## config.mk

```make
export PLATFORM = asap7
export DESIGN_NAME = two_byte_mem_cmd_driver
export DESIGN_NICKNAME = d
export VERILOG_FILES = /design/src/rtl/two_byte_mem_cmd_driver.sv
export SDC_FILE = /design/constraint.sdc
export NUM_CORES = 1
export LEC_CHECK = 0
export BUFFER_PORTS_ARGS = -buffer_cell BUFx2_ASAP7_75t_R
export CAP_MARGIN = 20
export CORE_MARGIN = 1
export CORE_UTILIZATION = 40
export CORNER = TC
export CTS_CLUSTER_DIAMETER = 40
export DETAILED_ROUTE_END_ITERATION = 8
export MAX_ROUTING_LAYER = M5
export PLACE_DENSITY_LB_ADDON = 0.25
export SKIP_CTS_REPAIR_TIMING = 1
export SYNTH_ARGS = -nofsm -noshare
export SYNTH_HDL_FRONTEND = slang
export SYNTH_SLANG_ARGS = --single-unit
export TNS_END_PERCENT = 100
```

## constraint.sdc

```tcl
# times in ps, capacitances in fF
create_clock -name clk -period 360 [get_ports clk]
set_input_delay 36 -clock clk [delete_from_list [all_inputs] [get_ports clk]]
set_output_delay 36 -clock clk [all_outputs]
set_load 1 [all_outputs]
```

## src/rtl/two_byte_mem_cmd_driver.sv

```systemverilog
// Host-side command driver for the two-register CPLD interface (nibble + strobe, int_wait handshake).
// Optional post-write readback is enabled by defining CMD_DRIVER_READBACK_EN.
module two_byte_mem_cmd_driver #(
  parameter int SETUP_CYC = 2,
  parameter int PULSE_CYC = 2,
  parameter int HOLD_CYC  = 2,
  parameter int WAIT_TMO  = 15
) (
  input  logic       clk,
  input  logic       rst,
  input  logic       req_valid,
  output logic       req_ready,
  input  logic [2:0] req_op,
  input  logic       req_sel,
  input  logic [3:0] req_val,
  output logic       rsp_valid,
  output logic       rsp_err,
  output logic [7:0] rsp_data,
  output logic [3:0] pc_out,
  output logic       en_out,
  input  logic       int_wait,
  input  logic [7:0] rd_data
);

  localparam int CW = 8;
  localparam logic [CW-1:0] SETUP_L = CW'(SETUP_CYC - 1);
  localparam logic [CW-1:0] PULSE_L = CW'(PULSE_CYC - 1);
  localparam logic [CW-1:0] HOLD_L  = CW'(HOLD_CYC - 1);
  localparam logic [CW-1:0] TMO_L   = CW'(WAIT_TMO - 1);

  // C_* command nibble, V_* value nibble, R_* readback command; W_* wait on synchronized int_wait
  typedef enum logic [3:0] {
    IDLE, C_SETUP, C_PULSE, C_HOLD, W_ACK, V_SETUP, V_PULSE, V_HOLD,
    W_DONE, R_SETUP, R_PULSE, R_HOLD, RESP
  } state_t;

  state_t          state_q, state_d;
  logic [CW-1:0]   cnt_q, cnt_d;
  logic [3:0]      pc_q, pc_d;
  logic            err_q, err_d;
  logic [7:0]      data_q, data_d;
  logic [2:0]      op_q, op_d;
  logic            sel_q, sel_d;
  logic [3:0]      val_q, val_d;
  logic            wait_m, wait_s;
  logic            cnt_zero;

  assign cnt_zero = (cnt_q == '0);

  always_ff @(posedge clk) begin
    if (rst) begin
      state_q <= IDLE;
      cnt_q   <= '0;
      pc_q    <= '0;
      err_q   <= 1'b0;
      data_q  <= '0;
      op_q    <= '0;
      sel_q   <= 1'b0;
      val_q   <= '0;
      wait_m  <= 1'b0;
      wait_s  <= 1'b0;
    end else begin
      state_q <= state_d;
      cnt_q   <= cnt_d;
      pc_q    <= pc_d;
      err_q   <= err_d;
      data_q  <= data_d;
      op_q    <= op_d;
      sel_q   <= sel_d;
      val_q   <= val_d;
      wait_m  <= int_wait;
      wait_s  <= wait_m;
    end
  end

  always_comb begin
    state_d = state_q;
    cnt_d   = cnt_q;
    pc_d    = pc_q;
    err_d   = err_q;
    data_d  = data_q;
    op_d    = op_q;
    sel_d   = sel_q;
    val_d   = val_q;
    case (state_q)
      IDLE: begin
        if (req_valid) begin
          op_d   = req_op;
          sel_d  = req_sel;
          val_d  = req_val;
          err_d  = 1'b0;
          data_d = '0;
          if (req_op >= 3'd6) begin
            err_d   = 1'b1;
            state_d = RESP;
          end else begin
            pc_d    = {req_op, req_sel};
            cnt_d   = SETUP_L;
            state_d = C_SETUP;
          end
        end
      end
      C_SETUP, V_SETUP, R_SETUP: begin
        if (cnt_zero) begin
          cnt_d   = PULSE_L;
          state_d = (state_q == C_SETUP) ? C_PULSE :
                    (state_q == V_SETUP) ? V_PULSE : R_PULSE;
        end else cnt_d = cnt_q - CW'(1);
      end
      C_PULSE, V_PULSE, R_PULSE: begin
        if (cnt_zero) begin
          cnt_d   = HOLD_L;
          state_d = (state_q == C_PULSE) ? C_HOLD :
                    (state_q == V_PULSE) ? V_HOLD : R_HOLD;
        end else cnt_d = cnt_q - CW'(1);
      end
      C_HOLD: begin
        if (cnt_zero) begin
          if (op_q == 3'd3) begin
            cnt_d   = TMO_L;
            state_d = W_ACK;
          end else begin
            if (op_q == 3'd5) data_d = rd_data;
            state_d = RESP;
          end
        end else cnt_d = cnt_q - CW'(1);
      end
      W_ACK: begin
        if (wait_s) begin
          pc_d    = val_q;
          cnt_d   = SETUP_L;
          state_d = V_SETUP;
        end else if (cnt_zero) begin
          err_d   = 1'b1;
          state_d = RESP;
        end else cnt_d = cnt_q - CW'(1);
      end
      V_HOLD: begin
        if (cnt_zero) begin
          cnt_d   = TMO_L;
          state_d = W_DONE;
        end else cnt_d = cnt_q - CW'(1);
      end
      W_DONE: begin
        if (!wait_s) begin
`ifdef CMD_DRIVER_READBACK_EN
          pc_d    = {3'b101, sel_q};
          cnt_d   = SETUP_L;
          state_d = R_SETUP;
`else
          state_d = RESP;
`endif
        end else if (cnt_zero) begin
          err_d   = 1'b1;
          state_d = RESP;
        end else cnt_d = cnt_q - CW'(1);
      end
      R_HOLD: begin
        if (cnt_zero) begin
          data_d = rd_data;
          if (rd_data != {4'h0, val_q}) err_d = 1'b1;
          state_d = RESP;
        end else cnt_d = cnt_q - CW'(1);
      end
      RESP:    state_d = IDLE;
      default: state_d = IDLE;
    endcase
  end

  assign req_ready = (state_q == IDLE);
  assign rsp_valid = (state_q == RESP);
  assign rsp_err   = rsp_valid & err_q;
  assign rsp_data  = rsp_valid ? data_q : 8'h00;
  assign pc_out    = pc_q;
  assign en_out    = (state_q == C_PULSE) || (state_q == V_PULSE) || (state_q == R_PULSE);

endmodule
```

==> impl_metrics.tcl, run 1 <==
set metrics [dict create \
    outcome "finished clean" \
    drtIter0Drc 69 \
    r2r.worst_path.cells 5 \
    leakagePower_nw 29.31 \
    finalWorstSetupSlack_ps 42.49 \
    ys_seq_area_share_pct 31.79 \
    die_w_um 10.83 \
    vias_per_cell 6.691 \
    root_buffer "BUFx2" \
    overflow 0 \
    dp_slack_ps 42.79 \
    layout.nets 305 \
    cts_buffers 5 \
    yosysWarnings 1 \
    maxSlewHeadroom_pct 57.85 \
    hold_viol_final 0 \
    wl_m3_um 265 \
    max_cap_viol_count 0 \
    grt_use_total_pct 8.356 \
    start_kind "flip-flop" \
    antennaDiodeCount 0 \
    fin_crit_sh_pct 88.20 \
    drc 0 \
    hold_class "input pin to flip-flop" \
    slowest_stage "DFFHQNx1" \
    syn_area_um2 31.19 \
    grt_max_degree 21 \
    cts_tree "done" \
    rrSetupSlack_ps 42 \
    cts_buffer_depth 2 \
    worst_pin_slew_ps 134.9 \
    report.final.slew_viol_count 0 \
    tns_ps 0 \
    crit_type "flip-flop to flip-flop" \
    rsz0062_at_grt "false" \
    vias 2342 \
    grt_pass1_vias 2147 \
    start_util_pct 41.01 \
    arrival_ps 358 \
    ys_types 32 \
    wl_m2_um 261 \
    numPortBuffers 35 \
    area.growth.synth_to_final_pct 13.88 \
    cpPeakStageDelay_ps 83 \
    clock_latency_ps 52 \
    hold_depth 2 \
    timing.fmax_ghz 3.150 \
    dp_hpwl_um 441.1 \
    dieArea_um2 117.3 \
    path_max_fanout 13 \
    finalPower_mw 0.6845 \
    syn_nets 272 \
    r2r-end "pc_out[2]$_SDFFE_PP0P_" \
    ant_nets 0 \
    die_h_um 10.83 \
    synth-seq-cells 34 \
    avgSynthCellArea_um2 0.1238 \
    syn-instance-count 252 \
    wl_per_cell_um 1.703 \
    wirelength_um 596 \
    cp_num_buf_inv 0 \
    place_congestion 0.5719 \
    grt_pass1_wl_um 962 \
    cts.sinks 34 \
    drive_above_1_share_pct 38.81 \
    setup_viol 0 \
    crit_path_cell_trace "AND4x1 > NAND2x2 > AO32x1 > NAND2x1 > OA211x2" \
    wl_m4_um 43 \
    p_per_area_nw_per_um2 19270 \
    timing.rr.start "state_q[1]$_SDFFE_PP0P_" \
    num_rows 32 \
    hold-path-endpoint "val_q[1]$_SDFFE_PP0P_" \
    end_kind "flip-flop" \
    skew_ps 5.166 \
    irDropWorstVdd_mv 5.427 \
    htreeDepth 2 \
    core-area_um2 76.05 \
    clk_pin_slew_ps 33 \
    cp.required_ps 401 \
    min_period_ps 317.5 \
    cp_top_family "simple AND/OR/NAND/NOR gates" \
    top_level_ports 36 \
    drtPass1Iterations 3 \
    hold_path.startpoint "req_val[1]" \
]
worst reg2reg max path, stage delays in order, from the launching register on:
cell and delay (ps):
DFFHQNx1 83, AND4x1 69, NAND2x2 41, AO32x1 66, NAND2x1 21, OA211x2 29
final cells by class:
| type | instances | area [µm²] |
|---|---|---|
| clock buffer | 8 | 0.7582 |
| fill | 423 | 40.53 |
| inverter | 16 | 0.6998 |
| multi-input combinational | 182 | 18.78 |
| sequential | 34 | 9.914 |
| tap | 64 | 1.866 |
| timing repair buffer | 46 | 3.499 |
metrics by stage:
step	hold slack [ps]	instances	instance area [µm²]	util [%]
2_1_floorplan	42.05	252	31.19	-
6_report	10.69	350	35.52	46.70
3_3_place_gp	49.16	341	34.69	45.61
4_1_cts	-1.317	349	35.44	46.61
5_1_grt	7.018	350	35.52	46.70
3_5_place_dp	49.64	341	34.69	45.61
worst max path at each step:
| stage | cells past startpoint | from | slack, ps | endpoint |
|---|---|---|---|---|
| after detailed placement | 5 | state_q[1]$_SDFFE_PP0P_ | 43 | pc_out[2]$_SDFFE_PP0P_ |
| after floorplan | 6 | cnt_q[0]$_SDFFE_PP0P_ | 93 | cnt_q[1]$_SDFFE_PP0P_ |
| final | 5 | state_q[1]$_SDFFE_PP0P_ | 42 | pc_out[2]$_SDFFE_PP0P_ |
| after CTS | 5 | state_q[1]$_SDFFE_PP0P_ | 42 | pc_out[2]$_SDFFE_PP0P_ |
| after global placement | 5 | state_q[1]$_SDFFE_PP0P_ | 48 | pc_out[3]$_SDFFE_PP0P_ |
| after global routing | 5 | state_q[1]$_SDFFE_PP0P_ | 30 | pc_out[2]$_SDFFE_PP0P_ |
synth_stat cells, drive strengths merged:
library cell / n / share of area, %
AOI22: 2 / 0.94
OA211: 18 / 6.7
AO32: 9 / 3.4
XNOR2: 4 / 2.1
AOI221: 1 / 0.65
NAND2: 21 / 6.1
OA21: 11 / 3.6
AND4: 7 / 2.3
AND5: 8 / 3.0
NAND3: 1 / 0.51
AOI21: 1 / 0.37
AND3: 10 / 2.8
XOR2: 4 / 2.1
OR3: 4 / 1.1
DFFHQN: 34 / 32
AO221: 1 / 0.47
BUF: 20 / 5.8
AO21: 21 / 5.9
AO22: 2 / 0.84
OAI22: 2 / 0.94
OR2: 6 / 1.7
AOI211: 2 / 1.1
INV: 16 / 2.2
AND2: 11 / 3.1
NOR2: 32 / 9.2
OAI21: 2 / 0.75
OR4: 2 / 0.65
logic make-up (layout without fill, tap and decap cells):
| logic type | count (synthesis) | after routing | share of synthesized area, % |
|---|---|---|---|
| simple gates | 102 | 102 | 30.43 |
| xor+xnor | 8 | 8 | 4.114 |
| flops | 34 | 34 | 31.79 |
| buf+inv | 36 | 70 | 7.994 |
| compound gates | 72 | 72 | 25.67 |
where the power goes:
part | switching (mW) | internal (mW)
clock network | 0.0367 | 0.0334
logic | 0.216 | 0.196
registers | 0.0356 | 0.166
total | 0.288 | 0.396
routing by layer:
metal	share of wire [%]	GRT usage, %
M4	7.2	1.949
M6	0	-
M7	0	-
M2	44	15.78
M5	4.4	1.803
M3	44	11.86
state kept, by name, indices dropped and copies added, names as in the netlist:
signal and flops:
cnt_q 8, data_q 8, pc_out 4, state_q 4, val_q 4, op_q 3, err_q 1, wait_m 1
wait_s 1
cell usage in the layout (no fill, tap or decap), types with 4 or more instances in the layout:
| master | n |
|---|---|
| DFFHQNx1 | 34 |
| AND2x2 | 11 |
| XNOR2x2 | 4 |
| AND3x1 | 10 |
| AO32x1 | 9 |
| BUFx2 | 42 |
| OR3x1 | 4 |
| NOR2x1 | 31 |
| AND4x1 | 6 |
| AO21x1 | 21 |
| OA211x2 | 18 |
| OR2x2 | 6 |
| INVx1 | 16 |
| OA21x2 | 11 |
| NAND2x1 | 20 |
| AND5x1 | 8 |
| BUFx3 | 10 |
| XOR2x2 | 4 |
Note: power is estimated with default switching activity, not from simulation.
==> run 2, diff against run 1 <==
--- a/config.mk
+++ b/config.mk
@@ -8,7 +8,7 @@
 export BUFFER_PORTS_ARGS = -buffer_cell BUFx2_ASAP7_75t_R
 export CAP_MARGIN = 20
 export CORE_MARGIN = 1
-export CORE_UTILIZATION = 40
+export CORE_UTILIZATION = 33
 export CORNER = TC
 export CTS_CLUSTER_DIAMETER = 40
 export DETAILED_ROUTE_END_ITERATION = 8
==> impl_metrics.tcl, run 2 (synthesis results as in run 1) <==
set metrics [dict create \
    outcome "finished clean" \
    grt_pass1_vias 2245 \
    rrSetupSlack_ps 39 \
    cp.required_ps 324 \
    max_cap_viol_count 0 \
    drtPass1Iterations 3 \
    wl_m3_um 279 \
    crit_path_cell_trace "BUFx3 > OR2x2 > OR2x2 > NOR2x1 > BUFx2" \
    placed_area_um2 34.86 \
    cp_num_buf_inv 2 \
    hold_viol_final 0 \
    vias 2350 \
    die_h_um 11.72 \
    maxSlewHeadroom_pct 75.60 \
    cts_buffers 5 \
    min_period_ps 328.0 \
    path_max_fanout 10 \
    reg_top3 "cnt_q (8), data_q (8)" \
    finalPower_mw 0.6964 \
    path_common_cell "OR2x2" \
    core-area_um2 91.34 \
    end_kind "primary output" \
    drive_above_1_share_pct 38.81 \
    ant_nets 0 \
    grt_pass1_wl_um 1004 \
    r2r.worst_path.cells 5 \
    r2r-end "pc_out[2]$_SDFFE_PP0P_" \
    fin_crit_sh_pct 91.12 \
    clock_latency_ps 53 \
    hold_path.startpoint "req_val[0]" \
    setup_viol 0 \
    dp_cells 347 \
    hold-path-endpoint "val_q[0]$_SDFFE_PP0P_" \
    overflow 0 \
    grt_max_degree 21 \
    timing.fmax_ghz 3.048 \
    dp_hpwl_um 462.9 \
    layout.nets 305 \
    num_rows 35 \
    irDropWorstVdd_mv 6.394 \
    htreeDepth 2 \
    cpPeakStageDelay_ps 84 \
    antennaDiodeCount 0 \
    wl_per_cell_um 1.753 \
    dieArea_um2 137.4 \
    cp_top_family "simple AND/OR/NAND/NOR gates" \
    area.growth.synth_to_final_pct 14.44 \
    report.final.slew_viol_count 0 \
    drtIter0Drc 29 \
    start_kind "flip-flop" \
    final_cell_mix "BUFx2, DFFHQNx1, NOR2x1" \
    top_level_ports 36 \
    cts.sinks 34 \
    cts_buffer_depth 2 \
    wl_m4_um 40 \
    p_per_area_nw_per_um2 19510 \
    root_buffer "BUFx2" \
    final_common_cell "BUFx2" \
    final_area_um2 35.69 \
    tns_ps 0 \
    start_util_pct 34.14 \
    timing.rr.start "state_q[3]$_SDFFE_PP0P_" \
    wirelength_um 624 \
    finalWorstSetupSlack_ps 31.96 \
    final_cells 356 \
    grt_use_total_pct 7.280 \
    arrival_ps 292 \
    crit_type "flip-flop to primary output" \
    rsz0062_at_grt "false" \
    slowest_stage "DFFHQNx1" \
    wl_m2_um 281 \
    dp_slack_ps 37.32 \
    hold_class "input pin to flip-flop" \
    drc 0 \
    utilization_pct 39.07 \
    die_w_um 11.72 \
    vias_per_cell 6.601 \
    numPortBuffers 35 \
    skew_ps 6.342 \
    hold_depth 2 \
    leakagePower_nw 29.25 \
    cts_tree "done" \
    clk_pin_slew_ps 34 \
    worst_hold_slack_ps 9.014 \
    place_congestion 0.6114 \
    worst_pin_slew_ps 78.07 \
]
==> run 2: per-layer routing <==
layer / share of wire [%] / vias up / track usage (%)
M7: 0 / - / -
M4: 6.4 / 28 / 1.793
M1: - / 962 / -
M3: 45 / 114 / 10.46
M2: 45 / 1246 / 13.23
M5: 3.7 / 0 / 1.826
M6: 0 / 0 / -
==> run 2: how the worst max path moves through the flow <==
stage                            startpoint                endpoint  slack (ps)  depth (start not counted)
CTS                 state_q[3]$_SDFFE_PP0P_                 rsp_err          30                          5
floorplan             cnt_q[0]$_SDFFE_PP0P_   cnt_q[1]$_SDFFE_PP0P_          93                          6
finish              state_q[3]$_SDFFE_PP0P_             rsp_data[7]          32                          5
detailed placement  state_q[3]$_SDFFE_PP0P_  pc_out[2]$_SDFFE_PP0P_          37                          5
global route        state_q[3]$_SDFFE_PP0P_             rsp_data[4]          18                          5
global placement    state_q[3]$_SDFFE_PP0P_  pc_out[0]$_SDFFE_PP0P_          44                          5
==> run 2: final cells by class <==
type	instances	area (µm²)
clock buffers	8	0.7582
fillers	493	55.65
well taps	70	2.041
repair buffers	46	3.499
inverters	16	0.6998
flip-flops and latches	34	9.914
multi-input cells	182	18.78
==> run 2: where the power goes <==
part           total, mW  switching [mW]  internal (mW)
clock network     0.0717          0.0383         0.0334
registers          0.204          0.0376          0.166
logic              0.421           0.219          0.202
==> run 2: worst register-to-register path, stage delays in order, from the launching register on <==
cell and delay, ps:
DFFHQNx1 87, AND4x1 72, NAND2x2 40, AO32x1 66, NAND2x1 20, OA211x2 28
==> run 3, diff against run 2 <==
--- a/config.mk
+++ b/config.mk
@@ -13,7 +13,7 @@
 export CTS_CLUSTER_DIAMETER = 40
 export DETAILED_ROUTE_END_ITERATION = 8
 export MAX_ROUTING_LAYER = M5
-export PLACE_DENSITY_LB_ADDON = 0.25
+export PLACE_DENSITY = 0.56
 export SKIP_CTS_REPAIR_TIMING = 1
 export SYNTH_ARGS = -nofsm -noshare
 export SYNTH_HDL_FRONTEND = slang
==> impl_metrics.tcl, run 3 (synthesis results as in run 1) <==
set metrics [dict create \
    layout.nets 304 \
    rsz0062_at_grt "false" \
    root_buffer "BUFx2" \
    hold-path-endpoint "val_q[0]$_SDFFE_PP0P_" \
    grt_max_degree 21 \
    area.sequential_um2 9.914 \
    drtIter0Drc 47 \
    end_kind "flip-flop" \
    final_common_cell "BUFx2" \
    vias_per_cell 6.563 \
    r2r.worst_path.cells 5 \
    grt_pass1_vias 2157 \
    grt_pass1_wl_um 1023 \
    cts_tree "done" \
    path_max_fanout 13 \
    overflow 0 \
    dieArea_um2 137.4 \
    drtPass1Iterations 4 \
    multi_input_area_um2 18.78 \
    fin_crit_sh_pct 92.70 \
    hold_class "input pin to flip-flop" \
    num_rows 35 \
    start_util_pct 34.14 \
    max_cap_viol_count 0 \
    drc 0 \
    dp_hpwl_um 477.7 \
    place_congestion 0.5881 \
    dp_cells 346 \
    irDropWorstVdd_mv 6.033 \
    cp.required_ps 400 \
    cts.sinks 34 \
    ant_nets 0 \
    skew_ps 5.391 \
    die_h_um 11.72 \
    hold_viol_final 0 \
    fillers 506 \
    die_w_um 11.72 \
    wl_m4_um 46 \
    wl_m2_um 286 \
    tns_ps 0 \
    drive_above_1_share_pct 38.60 \
    setup_viol 0 \
    maxSlewHeadroom_pct 68.10 \
    area.growth.synth_to_final_pct 14.16 \
    wl_per_cell_um 1.792 \
    worst_pin_slew_ps 102.1 \
    vias 2330 \
    numPortBuffers 35 \
    start_kind "flip-flop" \
    wirelength_um 636 \
    clk_pin_slew_ps 34 \
    r2r-end "pc_out[2]$_SDFFE_PP0P_" \
    p_per_area_nw_per_um2 19430 \
    timing.fmax_ghz 2.996 \
    min_period_ps 333.7 \
    clock_latency_ps 53 \
    grt_use_total_pct 7.499 \
    outcome "finished clean" \
    arrival_ps 374 \
    timing.rr.start "state_q[0]$_SDFFE_PP0P_" \
    cts_buffers 5 \
    final_cells 355 \
    hold_depth 2 \
    leakagePower_nw 29.14 \
    rrSetupSlack_ps 26 \
    htreeDepth 2 \
    antennaDiodeCount 0 \
    wl_m3_um 285 \
    reg_top3 "cnt_q (8), data_q (8)" \
    top_level_ports 36 \
    final_cell_mix "BUFx2, DFFHQNx1, NOR2x1" \
    crit_type "flip-flop to flip-flop" \
    hold_path.startpoint "req_val[0]" \
    cts_buffer_depth 2 \
    core-area_um2 91.34 \
    report.final.slew_viol_count 0 \
]
## run 3: changes by cell type in the layout (fill, tap and decap cells not counted)
cell   delta
BUFx3     -1
## run 3: final cells by class
cell class	instances	share of cell area [%]
clock buffers	8	2.129
inverters	16	1.966
multi-input cells	182	52.74
flip-flops and latches	34	27.85
well taps	70	5.733
repair buffers	45	9.582
## run 3: worst max path at each step
stage,start,end,slack (ps)
after detailed placement,state_q[0]$_SDFFE_PP0P_,cnt_q[1]$_SDFFE_PP0P_,25
final,state_q[0]$_SDFFE_PP0P_,pc_out[2]$_SDFFE_PP0P_,26
after global placement,state_q[0]$_SDFFE_PP0P_,cnt_q[1]$_SDFFE_PP0P_,30
after global routing,state_q[0]$_SDFFE_PP0P_,pc_out[1]$_SDFFE_PP0P_,13
after floorplan,cnt_q[0]$_SDFFE_PP0P_,cnt_q[1]$_SDFFE_PP0P_,93
after CTS,state_q[0]$_SDFFE_PP0P_,pc_out[2]$_SDFFE_PP0P_,25
## run 3: critical path, cell delays in order (launching register included)
cell and delay [ps]:
DFFHQNx1 99, AND4x1 69, NAND2x2 38, AO32x1 66
NAND2x1 18, OA211x2 28
## run 3: per-stage QoR
step	instance area, µm²	hold WS (ps)	setup WS [ps]	utilization, %	total power [mW]
after floorplan	31.19	42.05	92.96	-	0.5880
after global placement	34.77	49.47	30.15	38.07	0.6232
after detailed placement	34.77	49.72	25.13	38.07	0.6235
after CTS	35.53	-1.888	25.33	38.90	0.6919
after global routing	35.60	5.584	12.89	38.98	0.7185
final	35.60	10.50	26.28	38.98	0.6917
## run 3: metal layers
layer	share of wire, %	up-vias	track usage [%]
M4	7.2	25	1.852
M6	0	0	-
M5	2.8	0	1.339
M2	45	1223	14.27
M1	-	960	-
M7	0	-	-
M3	45	122	10.62
## run 3: where the power goes
part / total (mW) / internal [mW] / leakage, nW / switching (mW)
clock network: 0.0712 / 0.0334 / 0.853 / 0.0378
registers: 0.205 / 0.166 / 7.58 / 0.0388
logic: 0.416 / 0.200 / 20.7 / 0.216
total: 0.692 / 0.399 / 29.1 / 0.293
